File: config.mk
export PLATFORM = asap7
export DESIGN_NAME = mem_access_stage
export DESIGN_NICKNAME = d
export VERILOG_FILES = /design/src/rtl/mem_stage_pkg.sv /design/src/rtl/mem_lane_align.sv /design/src/rtl/mem_access_stage.sv
export SDC_FILE = /design/constraint.sdc
export NUM_CORES = 1
export LEC_CHECK = 0
export BUFFER_PORTS_ARGS = -buffer_cell BUFx2_ASAP7_75t_R
export CORE_ASPECT_RATIO = 1.4
export CORE_UTILIZATION = 54
export CORNER = BC
export CTS_CLUSTER_DIAMETER = 10
export CTS_CLUSTER_SIZE = 28
export DETAILED_ROUTE_END_ITERATION = 8
export PLACE_DENSITY = 0.93
export SETUP_SLACK_MARGIN = 40.0
export SYNTH_ARGS = -nofsm -noshare
export SYNTH_HDL_FRONTEND = slang
export SYNTH_HIERARCHICAL = 1
export SYNTH_MINIMUM_KEEP_SIZE = 0
export SYNTH_SLANG_ARGS = --single-unit
File: constraint.sdc
# times in ps, capacitances in fF
create_clock -name clk -period 265 [get_ports clk]
set_input_delay 26.5 -clock clk [delete_from_list [all_inputs] [get_ports clk]]
set_output_delay 26.5 -clock clk [all_outputs]
set_load 0.5 [all_outputs]
File: src/rtl/mem_stage_pkg.sv
// Shared types and constants for the EX->MEM stage.
package mem_stage_pkg;

  localparam int unsigned DATA_W = 32;
  localparam int unsigned REG_W  = 5;
  localparam int unsigned OPC_W  = 6;
  localparam int unsigned BE_W   = 4;

  localparam logic [OPC_W-1:0] OP_SPECIAL = 6'b000000;
  localparam logic [OPC_W-1:0] OP_ADDI    = 6'b001000;
  localparam logic [OPC_W-1:0] OP_LB      = 6'b100000;
  localparam logic [OPC_W-1:0] OP_LH      = 6'b100001;
  localparam logic [OPC_W-1:0] OP_LW      = 6'b100011;
  localparam logic [OPC_W-1:0] OP_LBU     = 6'b100100;
  localparam logic [OPC_W-1:0] OP_LHU     = 6'b100101;
  localparam logic [OPC_W-1:0] OP_SB      = 6'b101000;
  localparam logic [OPC_W-1:0] OP_SH      = 6'b101001;
  localparam logic [OPC_W-1:0] OP_SW      = 6'b101011;

  localparam logic [5:0] FN_ADD = 6'b100000;
  localparam logic [5:0] FN_SUB = 6'b100010;

  typedef enum logic [1:0] {IDLE, REQ, WAIT} state_e;
  typedef enum logic [1:0] {SZ_B, SZ_H, SZ_W} size_e;

  // Memory-access attributes carried from accept to completion.
  typedef struct packed {
    logic  is_load;
    logic  is_store;
    size_e size;
    logic  sign;
  } mem_op_t;

  // Classify an opcode as load/store with its access size and extension.
  function automatic mem_op_t decode_mem(input logic [OPC_W-1:0] opcode);
    mem_op_t m;
    m = '{is_load: 1'b0, is_store: 1'b0, size: SZ_W, sign: 1'b0};
    case (opcode)
      OP_LW:   m.is_load = 1'b1;
      OP_LH:   begin m.is_load = 1'b1; m.size = SZ_H; m.sign = 1'b1; end
      OP_LHU:  begin m.is_load = 1'b1; m.size = SZ_H; end
      OP_LB:   begin m.is_load = 1'b1; m.size = SZ_B; m.sign = 1'b1; end
      OP_LBU:  begin m.is_load = 1'b1; m.size = SZ_B; end
      OP_SW:   m.is_store = 1'b1;
      OP_SH:   begin m.is_store = 1'b1; m.size = SZ_H; end
      OP_SB:   begin m.is_store = 1'b1; m.size = SZ_B; end
      default: ;
    endcase
    return m;
  endfunction

endpackage

File: src/rtl/mem_lane_align.sv
// Byte-lane steering: store byte enables / data replication and load extract / extend.
module mem_lane_align
  import mem_stage_pkg::*;
(
  input  size_e       st_size,
  input  logic [1:0]  st_addr_lo,
  input  logic [31:0] st_data,
  input  size_e       ld_size,
  input  logic        ld_sign,
  input  logic [1:0]  ld_addr_lo,
  input  logic [31:0] rdata,
  output logic [3:0]  be_c,
  output logic [31:0] wdata_c,
  output logic [31:0] ld_data_c
);

  logic [31:0] shifted;

  // Store side: lane enables and data replicated into every lane.
  always_comb begin
    be_c    = 4'b1111;
    wdata_c = st_data;
    case (st_size)
      SZ_B: begin
        be_c    = 4'(1) << st_addr_lo;
        wdata_c = {4{st_data[7:0]}};
      end
      SZ_H: begin
        be_c    = st_addr_lo[1] ? 4'b1100 : 4'b0011;
        wdata_c = {2{st_data[15:0]}};
      end
      default: ;
    endcase
  end

  // Load side: shift the addressed lane down, then sign- or zero-extend.
  always_comb begin
    shifted   = rdata >> {ld_addr_lo, 3'b000};
    ld_data_c = rdata;
    case (ld_size)
      SZ_B: ld_data_c = ld_sign ? {{24{shifted[7]}}, shifted[7:0]}
                                : {24'h0, shifted[7:0]};
      SZ_H: ld_data_c = ld_sign ? {{16{shifted[15]}}, shifted[15:0]}
                                : {16'h0, shifted[15:0]};
      default: ;
    endcase
  end

endmodule

File: src/rtl/mem_access_stage.sv
// EX->MEM stage: writeback for ALU ops, req/gnt/rvalid data-memory access for ld/st.
// Optional feature macro: MEM_ALIGN_TRAP_EN (trap misaligned half/word accesses).
module mem_access_stage
  import mem_stage_pkg::*;
#(
  parameter int unsigned AW = 32
) (
  input  logic          clk,
  input  logic          rst_n,
  input  logic          ex_valid,
  output logic          ex_ready,
  input  logic [31:0]   ex_instr,
  input  logic [31:0]   ex_result,
  input  logic [2:0]    ex_flags,
  input  logic [31:0]   ex_store_data,
  input  logic [4:0]    ex_dest,
  input  logic          flush,
  output logic          dmem_req,
  output logic          dmem_we,
  output logic [3:0]    dmem_be,
  output logic [AW-1:0] dmem_addr,
  output logic [31:0]   dmem_wdata,
  input  logic          dmem_gnt,
  input  logic          dmem_rvalid,
  input  logic [31:0]   dmem_rdata,
  output logic          wb_valid,
  output logic          wb_we,
  output logic [4:0]    wb_dest,
  output logic [31:0]   wb_data,
  output logic          exc_ovf,
  output logic          exc_misalign
);

  state_e state, state_nxt;

  logic [OPC_W-1:0] opcode;
  logic [5:0]       func;
  mem_op_t          cur_op, op_q, op_d;
  logic             is_mem, accept, ovf, branch, trap;
  logic [AW-1:0]    addr_mask, addr_aligned;
  logic [REG_W-1:0] dest_q, dest_d;
  logic [1:0]       addr_lo_q, addr_lo_d;
  logic             kill_q, kill_d;

  logic              dmem_req_d, dmem_we_d;
  logic [BE_W-1:0]   dmem_be_d;
  logic [AW-1:0]     dmem_addr_d;
  logic [DATA_W-1:0] dmem_wdata_d;
  logic              wb_valid_d, wb_we_d;
  logic [REG_W-1:0]  wb_dest_d;
  logic [DATA_W-1:0] wb_data_d;
  logic              exc_ovf_d, exc_mis_d;

  logic [3:0]        be_c;
  logic [31:0]       wdata_c, ld_data_c;

  logic unused_bits;
  assign unused_bits = ^{ex_instr[25:6], ex_flags[2:1]};

  assign opcode = ex_instr[31:26];
  assign func   = ex_instr[5:0];
  assign cur_op = decode_mem(opcode);
  assign is_mem = cur_op.is_load | cur_op.is_store;
  assign accept = ex_valid & (state == IDLE) & ~flush;
  assign branch = (opcode[5:1] == 5'b00010);
  assign ovf    = ex_flags[0] & ((opcode == OP_ADDI) |
                  ((opcode == OP_SPECIAL) & ((func == FN_ADD) | (func == FN_SUB))));

  // Half/word accesses ignore (or trap on) the low address bits.
  always_comb begin
    addr_mask = '0;
    case (cur_op.size)
      SZ_W:    addr_mask = AW'(3);
      SZ_H:    addr_mask = AW'(1);
      default: ;
    endcase
  end
  assign addr_aligned = ex_result[AW-1:0] & ~addr_mask;

`ifdef MEM_ALIGN_TRAP_EN
  assign trap = is_mem & (((cur_op.size == SZ_H) & ex_result[0]) |
                          ((cur_op.size == SZ_W) & (ex_result[1:0] != 2'b00)));
`else
  assign trap = 1'b0;
`endif

  mem_lane_align u_align (
    .st_size    (cur_op.size),
    .st_addr_lo (addr_aligned[1:0]),
    .st_data    (ex_store_data),
    .ld_size    (op_q.size),
    .ld_sign    (op_q.sign),
    .ld_addr_lo (addr_lo_q),
    .rdata      (dmem_rdata),
    .be_c       (be_c),
    .wdata_c    (wdata_c),
    .ld_data_c  (ld_data_c)
  );

  // State register.
  always_ff @(posedge clk or negedge rst_n) begin
    if (!rst_n) state <= IDLE;
    else        state <= state_nxt;
  end

  // Next-state logic.
  always_comb begin
    state_nxt = state;
    case (state)
      IDLE: if (accept && is_mem && !trap) state_nxt = REQ;
      REQ: begin
        if (dmem_gnt)   state_nxt = op_q.is_store ? IDLE : WAIT;
        else if (flush) state_nxt = IDLE;
      end
      WAIT: if (dmem_rvalid) state_nxt = IDLE;
      default: state_nxt = IDLE;
    endcase
  end

  // Next values of the registered outputs and held access context.
  always_comb begin
    dmem_req_d   = dmem_req;
    dmem_we_d    = dmem_we;
    dmem_be_d    = dmem_be;
    dmem_addr_d  = dmem_addr;
    dmem_wdata_d = dmem_wdata;
    wb_valid_d   = 1'b0;
    wb_we_d      = 1'b0;
    wb_dest_d    = wb_dest;
    wb_data_d    = wb_data;
    exc_ovf_d    = 1'b0;
    exc_mis_d    = 1'b0;
    op_d         = op_q;
    dest_d       = dest_q;
    addr_lo_d    = addr_lo_q;
    kill_d       = kill_q;
    case (state)
      IDLE: begin
        if (accept) begin
          if (!is_mem) begin
            wb_valid_d = 1'b1;
            wb_we_d    = (ex_dest != 5'd0) & ~branch & ~ovf;
            wb_dest_d  = ex_dest;
            wb_data_d  = ex_result;
            exc_ovf_d  = ovf;
          end else if (trap) begin
            wb_valid_d = 1'b1;
            wb_dest_d  = ex_dest;
            wb_data_d  = ex_result;
            exc_mis_d  = 1'b1;
          end else begin
            dmem_req_d   = 1'b1;
            dmem_we_d    = cur_op.is_store;
            dmem_be_d    = be_c;
            dmem_addr_d  = addr_aligned;
            dmem_wdata_d = wdata_c;
            op_d         = cur_op;
            dest_d       = ex_dest;
            addr_lo_d    = addr_aligned[1:0];
            kill_d       = 1'b0;
          end
        end
      end
      REQ: begin
        if (dmem_gnt) begin
          // A granted access has happened; a same-cycle flush only hides its result.
          dmem_req_d = 1'b0;
          kill_d     = flush;
          if (op_q.is_store && !flush) begin
            wb_valid_d = 1'b1;
            wb_dest_d  = dest_q;
          end
        end else if (flush) begin
          dmem_req_d = 1'b0;
        end
      end
      WAIT: begin
        if (flush) kill_d = 1'b1;
        if (dmem_rvalid && !kill_q && !flush) begin
          wb_valid_d = 1'b1;
          wb_we_d    = (dest_q != 5'd0);
          wb_dest_d  = dest_q;
          wb_data_d  = ld_data_c;
        end
      end
      default: ;
    endcase
  end

  // Output and context registers.
  always_ff @(posedge clk or negedge rst_n) begin
    if (!rst_n) begin
      ex_ready   <= 1'b1;
      dmem_req   <= 1'b0;
      dmem_we    <= 1'b0;
      dmem_be    <= '0;
      dmem_addr  <= '0;
      dmem_wdata <= '0;
      wb_valid   <= 1'b0;
      wb_we      <= 1'b0;
      wb_dest    <= '0;
      wb_data    <= '0;
      exc_ovf    <= 1'b0;
      op_q       <= '{is_load: 1'b0, is_store: 1'b0, size: SZ_W, sign: 1'b0};
      dest_q     <= '0;
      addr_lo_q  <= '0;
      kill_q     <= 1'b0;
    end else begin
      ex_ready   <= (state_nxt == IDLE);
      dmem_req   <= dmem_req_d;
      dmem_we    <= dmem_we_d;
      dmem_be    <= dmem_be_d;
      dmem_addr  <= dmem_addr_d;
      dmem_wdata <= dmem_wdata_d;
      wb_valid   <= wb_valid_d;
      wb_we      <= wb_we_d;
      wb_dest    <= wb_dest_d;
      wb_data    <= wb_data_d;
      exc_ovf    <= exc_ovf_d;
      op_q       <= op_d;
      dest_q     <= dest_d;
      addr_lo_q  <= addr_lo_d;
      kill_q     <= kill_d;
    end
  end

`ifdef MEM_ALIGN_TRAP_EN
  // Misalignment exception pulse.
  always_ff @(posedge clk or negedge rst_n) begin
    if (!rst_n) exc_misalign <= 1'b0;
    else        exc_misalign <= exc_mis_d;
  end
`else
  logic unused_mis;
  assign unused_mis   = exc_mis_d;
  assign exc_misalign = 1'b0;
`endif

endmodule
==> results.sh, run 1 <==
export IMPL_cts_tree="done"
export IMPL_synth_area_sq_um=108
export IMPL_wl_mm=2.84
export IMPL_hold_viol_final=0
export IMPL_path_class="reg -> reg"
export IMPL_numPortBuffers=229
export IMPL_fin_total_pwr_mw=2.41
export IMPL_cp_arrival_ps=273
export IMPL_wire_per_inst_um=2.03
export IMPL_cts_buffers=17
export IMPL_fp_dieH_um=18.8
export IMPL_clk_pin_slew_worst_paths_ps=12
export IMPL_drv_slew=0
export IMPL_synth_ff_type="DFFASRHQNx1"
export IMPL_hold_class="in -> async"
export IMPL_wl_m4_um=349
export IMPL_postCtsSetupBuffers=0
export IMPL_cp_end_kind="flop"
export IMPL_final_antenna_net_count=0
export IMPL_hold_ws_ps=2.06
export IMPL_diodes=0
export IMPL_avgSynthCellArea_sq_um=0.128
export IMPL_vias=9590
export IMPL_stdcell_count=1399
export IMPL_die_area_sq_um=262
export IMPL_synth_top_cell_area_share_pct=42.6
export IMPL_final_util_pct=72.5
export IMPL_slew_headroom_pct=63.7
export IMPL_io_pins=254
export IMPL_finalClockSkew_ps=5.31
export IMPL_rsz0062_at_grt="false"
export IMPL_clock_latency_ps=64
export IMPL_fin_nets=1406
export IMPL_p_per_area_nw_per_um2=16900
export IMPL_wl_m2_um=848
export IMPL_route_m3_wl_mm=1.46
export IMPL_synthCells=850
export IMPL_overflow=0
export IMPL_status="completed"
export IMPL_worstSetupStartpointType="flop"
export IMPL_leakage_nw=74.2
export IMPL_grt_pass1_vias=8673
export IMPL_setup_violations=0
export IMPL_grt_usage_pct=13.1
export IMPL_placementRows=61
export IMPL_cts_root_buffer="BUFx4"
export IMPL_ys_types=38
export IMPL_synth_area_leaders="DFFASRHQNx1, AO21x1, AND2x2"
export IMPL_ir_drop_mv=6.58
export IMPL_cts_max_path_buffers=2
export IMPL_initial_core_util_pct=55.2
export IMPL_final_setup_tns_ps=0
export IMPL_gp_congestion=0.588
export IMPL_synthArstFlopShare_pct=100
export IMPL_yosysMostFrequentCell="AO21x1"
export IMPL_dpl_cell_count=1278
export IMPL_synth_ff_latch_count=122
export IMPL_drc=0
export IMPL_hpwlAfterDp_mm=2.02
export IMPL_numClockSinks=122
export IMPL_r2r_slack_ps=41
export IMPL_ys_seq_area_share_pct=42.6
export IMPL_area_delta_synth_final_pct=31.4
export IMPL_die_x_um=14.0
export IMPL_fillCellCount=919
export IMPL_dr_pass1_iters=4
export IMPL_min_period_ps=224
export IMPL_max_cap_viol_count=0
export IMPL_yosysWarningCount=33
export IMPL_via_per_inst=6.85
export IMPL_grt_max_degree=44
export IMPL_worstPathMaxFanout=25
export IMPL_worstMarginPinSlew_ps=116
export IMPL_synthTopCellsByCount="AO21x1, INVx1, DFFASRHQNx1, AND2x2, OA21x2"
export IMPL_drt_iter0_drc=190
export IMPL_htreeDepth=4
export IMPL_max_freq_mhz=4460
export IMPL_synth_top_cell_by_area="DFFASRHQNx1"
export IMPL_grt_first_pass_wirelength_mm=4.35
export IMPL_worst_ep_required_time_ps=314
export IMPL_drive_above_1_share_pct=45.6
export IMPL_finalCritPeriodShare_pct=84.5
export IMPL_design_core_area_sq_um=197
## cell usage in the layout (no fill, tap or decap), types with 3 or more instances in the layout
cell type    synthesis  routed
AND4x1               3       3
AND3x1              43      42
TIEHIx1              1     122
BUFx3               12      17
AOI21x1              7       7
DFFASRHQNx1        122     122
NOR2x1               6       6
AO22x2              10      10
AND2x2             119     119
NAND2x1             48      48
AO22x1              20      20
OR2x2                4       4
INVx5                1       4
INVx2                1       4
OR4x1                4       4
OR3x1                4       4
OA21x2              61      61
INVx1              134     131
BUFx12               0       3
INVx4                0       5
BUFx10               0      16
AO221x1              9       8
BUFx2               45     315
OR5x1                4       4
BUFx6f               4       4
AO21x1             167     167
## kinds of logic (layout without fill, tap and decap cells)
group | count (synthesis) | after routing | synth area share [%]
compound gates | 285 | 287 | 26.4
xor+xnor | 1 | 1 | 0.148
buf+inv | 202 | 506 | 11.2
flops | 122 | 122 | 42.6
other cells | 2 | 123 | 0.0806
simple gates | 238 | 238 | 19.5
## power breakdown
group	internal, mW	switching, mW
logic	0.416	0.338
clock network	0.476	0.330
registers	0.782	0.0697
total	1.67	0.737
## per-layer routing
| layer | part of all wire, % | vias up | track usage, % |
|---|---|---|---|
| M1 | - | 3493 | - |
| M2 | 30 | 5016 | 25.7 |
| M3 | 51 | 884 | 28.2 |
| M4 | 12 | 197 | 4.59 |
| M5 | 6.5 | 0 | 5.59 |
| M6 | 0 | 0 | 0 |
| M7 | 0 | - | 0 |
## stage by stage
| step | worst slack, ps | area, sq um |
|---|---|---|
| 2_1_floorplan | 45.0 | 114 |
| 3_3_place_gp | 26.0 | 130 |
| 3_5_place_dp | 23.3 | 130 |
| 4_1_cts | 41.7 | 141 |
| 5_1_grt | 40.1 | 143 |
| 6_report | 41.0 | 143 |
## registers in the layout, summed over array words and instances, names as in the netlist
name	cells
wb_data	32
dmem_addr	32
wb_dest	5
op_q	4
dmem_be	4
exc_ovf	1
dmem_req	1
wb_we	1
kill_q	1
dmem_wdata	32
state	2
ex_ready	1
wb_valid	1
dest_q	5
## worst max-delay path: stages (launching register included)
cell and delay, ps:
DFFASRHQNx1 59, OR5x1 44, AO32x2 33, BUFx3 28, NAND2x1 17, OA21x2 18
## timing repair
item,4_1_cts,5_1_grt
hold buffers,78,9
setup endpoints to repair,24,57
pin swaps,1,2
resized for setup,4,5
cloned,0,2
hold endpoints to repair,114,9
## final timing paths
| kind | startpoint | to | cells past startpoint |
|---|---|---|---|
| hold reg to reg | dmem_addr[13]$_DFFE_PN0P_ | dmem_addr[13]$_DFFE_PN0P_ | 2 |
| min in group clk | ex_result[30] | dmem_addr[30]$_DFFE_PN0P_ | 4 |
| max in group asynchronous | rst_n | op_q[2]$_DFFE_PN1P_ | 4 |
| setup / recovery | state[1]$_DFF_PN0_ | wb_data[8]$_DFFE_PN0P_ | 5 |
| setup reg to reg | state[1]$_DFF_PN0_ | wb_data[8]$_DFFE_PN0P_ | 5 |
| hold / removal | rst_n | dmem_wdata[27]$_DFFE_PN0P_ | 4 |
## area by class of cell
class                      instances  area, sq um  share of cell area (%)
clock buffer                      21         4.24                    2.98
timing repair buffer             338         25.3                    17.7
tie                              123         5.38                    3.77
sequential                       122         46.2                    32.4
multi-input combinational        526         50.6                    35.5
inverter                         136         6.07                    4.25
clock inverter                    11         1.21                   0.849
tap                              122         3.56                    2.49
(Power assumes the default switching activity.)
==> run 2, diff against run 1 <==
==> constraint.sdc (replaced) <==
# times in ps, capacitances in fF
create_clock -name clk -period 230 [get_ports clk]
set_input_delay 23 -clock clk [delete_from_list [all_inputs] [get_ports clk]]
set_output_delay 23 -clock clk [all_outputs]
set_load 0.5 [all_outputs]
==> results.sh, run 2 (synthesis gave the netlist of run 1 again) <==
export IMPL_status="completed"
export IMPL_dr_pass1_iters=4
export IMPL_drive_above_1_share_pct=49.3
export IMPL_fillCellCount=755
export IMPL_min_period_ps=217
export IMPL_final_common_cell="BUFx2"
export IMPL_die_x_um=14.0
export IMPL_drv_slew=0
export IMPL_drt_iter0_drc=281
export IMPL_cts_root_buffer="BUFx4"
export IMPL_p_per_area_nw_per_um2=18100
export IMPL_wl_mm=3.32
export IMPL_pwr_share_comb_pct=33.4
export IMPL_via_per_inst=6.98
export IMPL_worst_ep_required_time_ps=277
export IMPL_numClockSinks=122
export IMPL_crit_family="buffers and inverters"
export IMPL_diodes=0
export IMPL_p_clk_share_pct=31.4
export IMPL_leakage_nw=92.6
export IMPL_fin_total_pwr_mw=2.80
export IMPL_cts_tree="done"
export IMPL_final_setup_tns_ps=0
export IMPL_grt_first_pass_wirelength_mm=4.48
export IMPL_fp_dieH_um=18.8
export IMPL_path_cells="BUFx3 > INVx3 > OR5x1 > AO32x2 > BUFx6f > BUFx4 > NAND2x1 > OA21x2"
export IMPL_r2r_cells=8
export IMPL_grt_usage_pct=13.5
export IMPL_area_delta_synth_final_pct=42.9
export IMPL_clk_pin_slew_worst_paths_ps=11
export IMPL_crit_buf_inv=4
export IMPL_seqPwrFrac_pct=35.2
export IMPL_worstMarginPinSlew_ps=97.3
export IMPL_p_sw_uw=860
export IMPL_cp_end_kind="flop"
export IMPL_clock_latency_ps=64
export IMPL_setup_violations=0
export IMPL_hpwlAfterDp_mm=2.07
export IMPL_reg_largest_list="dmem_addr (32), dmem_wdata (32), wb_data (32)"
export IMPL_final_cell_mix="BUFx2, AO21x1, INVx1, DFFASRHQNx1, TIEHIx1"
export IMPL_multi_input_area_sq_um=54.0
export IMPL_gp_congestion=0.580
export IMPL_max_freq_mhz=4620
export IMPL_grt_pass1_vias=9120
export IMPL_whs_path_depth=5
export IMPL_design_core_area_sq_um=197
export IMPL_path_depth=8
export IMPL_die_area_sq_um=262
export IMPL_wire_per_inst_um=2.27
export IMPL_initial_core_util_pct=55.2
export IMPL_switching_share_pct=30.7
export IMPL_drc=0
export IMPL_power_internal_mw=1.94
export IMPL_numPortBuffers=229
export IMPL_grt_max_degree=40
export IMPL_ir_drop_mv=7.82
export IMPL_cts_buffers=17
export IMPL_path_class="reg -> reg"
export IMPL_io_pins=254
export IMPL_finalClockSkew_ps=5.60
export IMPL_rsz0062_at_grt="true"
export IMPL_htreeDepth=4
export IMPL_cts_max_path_buffers=2
export IMPL_vias=10200
export IMPL_slew_headroom_pct=69.6
export IMPL_hold_viol_final=0
export IMPL_placementRows=61
export IMPL_seq_area_sq_um=46.2
export IMPL_hold_class="in -> reg"
export IMPL_final_antenna_net_count=0
export IMPL_max_cap_viol_count=0
export IMPL_crit_path_top_delay_cell="DFFASRHQNx1"
export IMPL_cp_arrival_ps=263
export IMPL_finalCritPeriodShare_pct=94.2
export IMPL_overflow=0
export IMPL_worstPathMaxFanout=5
export IMPL_worstSetupStartpointType="flop"
export IMPL_fin_nets=1470
export IMPL_max_stage_delay_ps=43
-- run 2: cell types whose count changed in the layout (fill, tap and decap cells not counted), moves of 4 or more --
cell	delta
AND2x2	-47
AND2x4	+47
BUFx12f	+17
BUFx2	+15
BUFx3	+13
BUFx6f	+12
NAND2x1	-8
NAND2x2	+8
BUFx4f	+4
-- run 2: per-stage QoR --
step | setup WS, ps | instances | hold slack, ps | instance area [sq um] | utilization (%)
final | 13.4 | 1462 | 1.22 | 155 | 78.9
after global routing | 11.2 | 1462 | 0.215 | 155 | 78.9
after CTS | 21.1 | 1421 | 0.0526 | 145 | 73.7
after detailed placement | 5.97 | 1282 | 28.8 | 131 | 66.6
after global placement | 9.98 | 1282 | 28.8 | 131 | 66.6
after floorplan | 13.8 | 971 | -2.79 | 114 | -
-- run 2: path summary, 6_finish.rpt --
check,from,endpoint,slack [ps]
max reg2reg,state[0]$_DFF_PN0_,wb_data[28]$_DFFE_PN0P_,13
max,state[0]$_DFF_PN0_,wb_data[28]$_DFFE_PN0P_,13
min,ex_dest[2],wb_dest[2]$_DFFE_PN0P_,1
max in group asynchronous,rst_n,ex_ready$_DFF_PN1_,182
min in group asynchronous,rst_n,wb_data[25]$_DFFE_PN0P_,6
min reg2reg,op_q[0]$_DFFE_PN0P_,op_q[0]$_DFFE_PN0P_,40
-- run 2: power by group through the flow --
stage | Sequential (mW) | Clock, mW | Combinational [mW]
2_1_floorplan | 0.984 | 0 | 0.539
3_3_place_gp | 0.990 | 0 | 0.817
3_5_place_dp | 0.994 | 0 | 0.827
4_1_cts | 0.981 | 0.878 | 0.878
5_1_grt | 0.993 | 0.904 | 0.969
6_report | 0.987 | 0.879 | 0.934
-- run 2: per-layer routing --
metal	share of wire, %	vias to the layer above	track usage, %	routed length [um]
M7	0	-	0	0
M3	53	1039	29.7	1740
M1	-	3620	-	-
M5	8.0	0	6.83	267
M4	13	240	4.50	436
M2	26	5304	25.1	869
M6	0	0	0	0
-- run 2: area by class of cell --
class	count	share of cell area, %
tap	122	2.29
multi-input combinational	526	34.9
clock buffer	22	2.68
tie	123	3.47
sequential	122	29.8
timing repair buffer	402	22.4
inverter	136	3.95
clock inverter	9	0.498
-- run 2: worst min-delay path: cells and delay by family --
family | cells | cell delay, ps
buffers and inverters | 2 | 25
AND/OR/NAND/NOR | 1 | 9
AO/OA/AOI/OAI | 2 | 20
-- run 2: what timing repair did --
action | CTS | global route
cloned | 3 | 16
pin swaps | 11 | 37
endpoints found under the setup margin | 107 | 107
resized for setup | 26 | 112
hold endpoints to repair | 105 | 3
setup buffers | 8 | 22
hold buffers | 97 | 3
==> run 3, diff against run 2 <==
--- a/config.mk
+++ b/config.mk
@@ -5,14 +5,14 @@
 export SDC_FILE = /design/constraint.sdc
 export NUM_CORES = 1
 export LEC_CHECK = 0
-export BUFFER_PORTS_ARGS = -buffer_cell BUFx2_ASAP7_75t_R
 export CORE_ASPECT_RATIO = 1.4
-export CORE_UTILIZATION = 54
+export CORE_UTILIZATION = 60
 export CORNER = BC
 export CTS_CLUSTER_DIAMETER = 10
 export CTS_CLUSTER_SIZE = 28
 export DETAILED_ROUTE_END_ITERATION = 8
-export PLACE_DENSITY = 0.93
+export DONT_BUFFER_PORTS = 1
+export PLACE_DENSITY = 0.88
 export SETUP_SLACK_MARGIN = 40.0
 export SYNTH_ARGS = -nofsm -noshare
 export SYNTH_HDL_FRONTEND = slang
==> results.sh, run 3 (synthesis gave the netlist of run 1 again) <==
export IMPL_status="completed"
export IMPL_cp_end_kind="flop"
export IMPL_hpwlAfterDp_mm=1.85
export IMPL_p_per_area_nw_per_um2=18200
export IMPL_fin_nets=1335
export IMPL_gp_congestion=0.547
export IMPL_overflow=0
export IMPL_htreeDepth=4
export IMPL_seq_area_sq_um=46.2
export IMPL_drv_slew=0
export IMPL_worst_ep_required_time_ps=278
export IMPL_io_pins=254
export IMPL_via_per_inst=7.48
export IMPL_seqPwrFrac_pct=37.4
export IMPL_min_period_ps=215
export IMPL_numPortBuffers=0
export IMPL_rsz0062_at_grt="true"
export IMPL_worstSetupStartpointType="flop"
export IMPL_finalCritPeriodShare_pct=93.3
export IMPL_cts_root_buffer="BUFx4"
export IMPL_leakage_nw=85.9
export IMPL_cts_buffers=17
export IMPL_p_sw_uw=835
export IMPL_final_cell_mix="BUFx2, AO21x1, INVx1, DFFASRHQNx1, TIEHIx1"
export IMPL_clock_latency_ps=64
export IMPL_max_cap_viol_count=0
export IMPL_final_setup_tns_ps=0
export IMPL_final_antenna_net_count=0
export IMPL_area_delta_synth_final_pct=33.8
export IMPL_hold_class="in -> reg"
export IMPL_fillCellCount=651
export IMPL_final_common_cell="BUFx2"
export IMPL_diodes=0
export IMPL_die_area_sq_um=239
export IMPL_drive_above_1_share_pct=43.3
export IMPL_slew_headroom_pct=24.3
export IMPL_grt_pass1_vias=8775
export IMPL_max_freq_mhz=4660
export IMPL_r2r_start="state[0]$_DFF_PN0_"
export IMPL_drc=0
export IMPL_crit_end="dmem_addr[5]$_DFFE_PN0P_"
export IMPL_vias=9887
export IMPL_finalClockSkew_ps=6.52
export IMPL_drt_iter0_drc=168
export IMPL_worstMarginPinSlew_ps=242
export IMPL_whs_path_depth=4
export IMPL_reg_largest_list="dmem_addr (32), dmem_wdata (32), wb_data (32)"
export IMPL_design_core_area_sq_um=177
export IMPL_wire_per_inst_um=2.57
export IMPL_p_clk_share_pct=34.0
export IMPL_hold_ws_ps=0.683
export IMPL_grt_max_degree=66
export IMPL_worstPathMaxFanout=8
export IMPL_switching_share_pct=31.6
export IMPL_pwr_share_comb_pct=28.6
export IMPL_grt_usage_pct=15.6
export IMPL_crit_path_start="state[0]$_DFF_PN0_"
export IMPL_die_x_um=13.4
export IMPL_wl_mm=3.39
export IMPL_placementRows=58
export IMPL_clk_pin_slew_worst_paths_ps=12
export IMPL_reg2reg_to="dmem_addr[5]$_DFFE_PN0P_"
export IMPL_ir_drop_mv=10.5
export IMPL_setup_violations=0
export IMPL_cts_tree="done"
export IMPL_dr_pass1_iters=4
export IMPL_r2r_cells=8
export IMPL_hold_viol_final=0
export IMPL_cts_max_path_buffers=2
export IMPL_power_internal_mw=1.81
export IMPL_path_class="reg -> reg"
export IMPL_cp_arrival_ps=262
export IMPL_fp_dieH_um=17.9
export IMPL_grt_first_pass_wirelength_mm=4.66
export IMPL_initial_core_util_pct=61.4
export IMPL_r2r_slack_ps=15
export IMPL_numClockSinks=122
export IMPL_multi_input_area_sq_um=54.5
## run 3: cell types whose count changed in the layout (fill, tap and decap cells not counted), moves of 4 or more
cell | before | now
BUFx6f | 16 | 25
BUFx3 | 30 | 18
BUFx12f | 17 | 13
BUFx4f | 6 | 2
AND2x2 | 72 | 63
NAND2x2 | 9 | 5
AND2x4 | 47 | 56
BUFx2 | 330 | 204
NAND2x1 | 40 | 44
## run 3: stage by stage
step	instances	instance area (sq um)	worst slack (ps)	util (%)	power (mW)
detailed placement	1041	114	11.7	64.2	1.58
finish	1322	145	15.4	82.1	2.64
global route	1322	145	11.9	82.1	2.70
global placement	1041	114	14.8	64.2	1.57
CTS	1279	138	19.8	77.9	2.58
floorplan	971	114	13.8	-	1.52
## run 3: repair_timing
action                                  in CTS  in global routing
hold buffers                               188                 16
endpoints found under the hold margin      239                 15
pin swaps                                   25                 22
setup buffers                                9                 17
endpoints found under the setup margin     108                112
gates cloned                                 9                 10
## run 3: worst min path at each step
stage / end / from
after global placement: dest_q[2]$_DFFE_PN0P_ / rst_n
after floorplan: ex_ready$_DFF_PN1_ / rst_n
final: wb_data[24]$_DFFE_PN0P_ / dmem_rdata[24]
after CTS: wb_we$_DFF_PN0_ / ex_dest[0]
after global routing: wb_data[28]$_DFFE_PN0P_ / dmem_rdata[28]
after detailed placement: dest_q[2]$_DFFE_PN0P_ / rst_n
## run 3: metal layers
layer / part of all wire (%) / wire length (um) / vias to the layer above / GRT usage, %
M1: - / - / 3353 / -
M2: 25 / 858 / 5108 / 29.7
M3: 51 / 1740 / 1143 / 33.4
M4: 14 / 488 / 279 / 5.62
M5: 9.0 / 306 / 4 / 7.89
M6: 0 / 0 / 0 / 0
M7: 0 / 0 / - / 0
## run 3: critical path: stages (launching register included)
cell         delay [ps]
DFFASRHQNx1          45
BUFx3                17
BUFx6f               12
AND4x2               28
AND3x4               33
BUFx6f               20
BUFx12f              14
AND2x4               15
AO21x1               12
## run 3: area by class of cell
type | instances | share of cell area [%]
Tie cell | 123 | 3.71
Inverter | 136 | 4.22
Timing Repair Buffer | 266 | 16.7
Clock inverter | 11 | 0.834
Tap cell | 116 | 2.33
Clock buffer | 21 | 2.81
Multi-Input combinational cell | 527 | 37.5
Sequential cell | 122 | 31.9
## run 3: power by group through the flow
stage	logic (mW)	registers [mW]	clock network (mW)
after floorplan	0.539	0.984	0
after global placement	0.577	0.990	0
after detailed placement	0.584	0.993	0
after CTS	0.704	0.980	0.896
after global routing	0.782	0.995	0.925
final	0.755	0.988	0.900
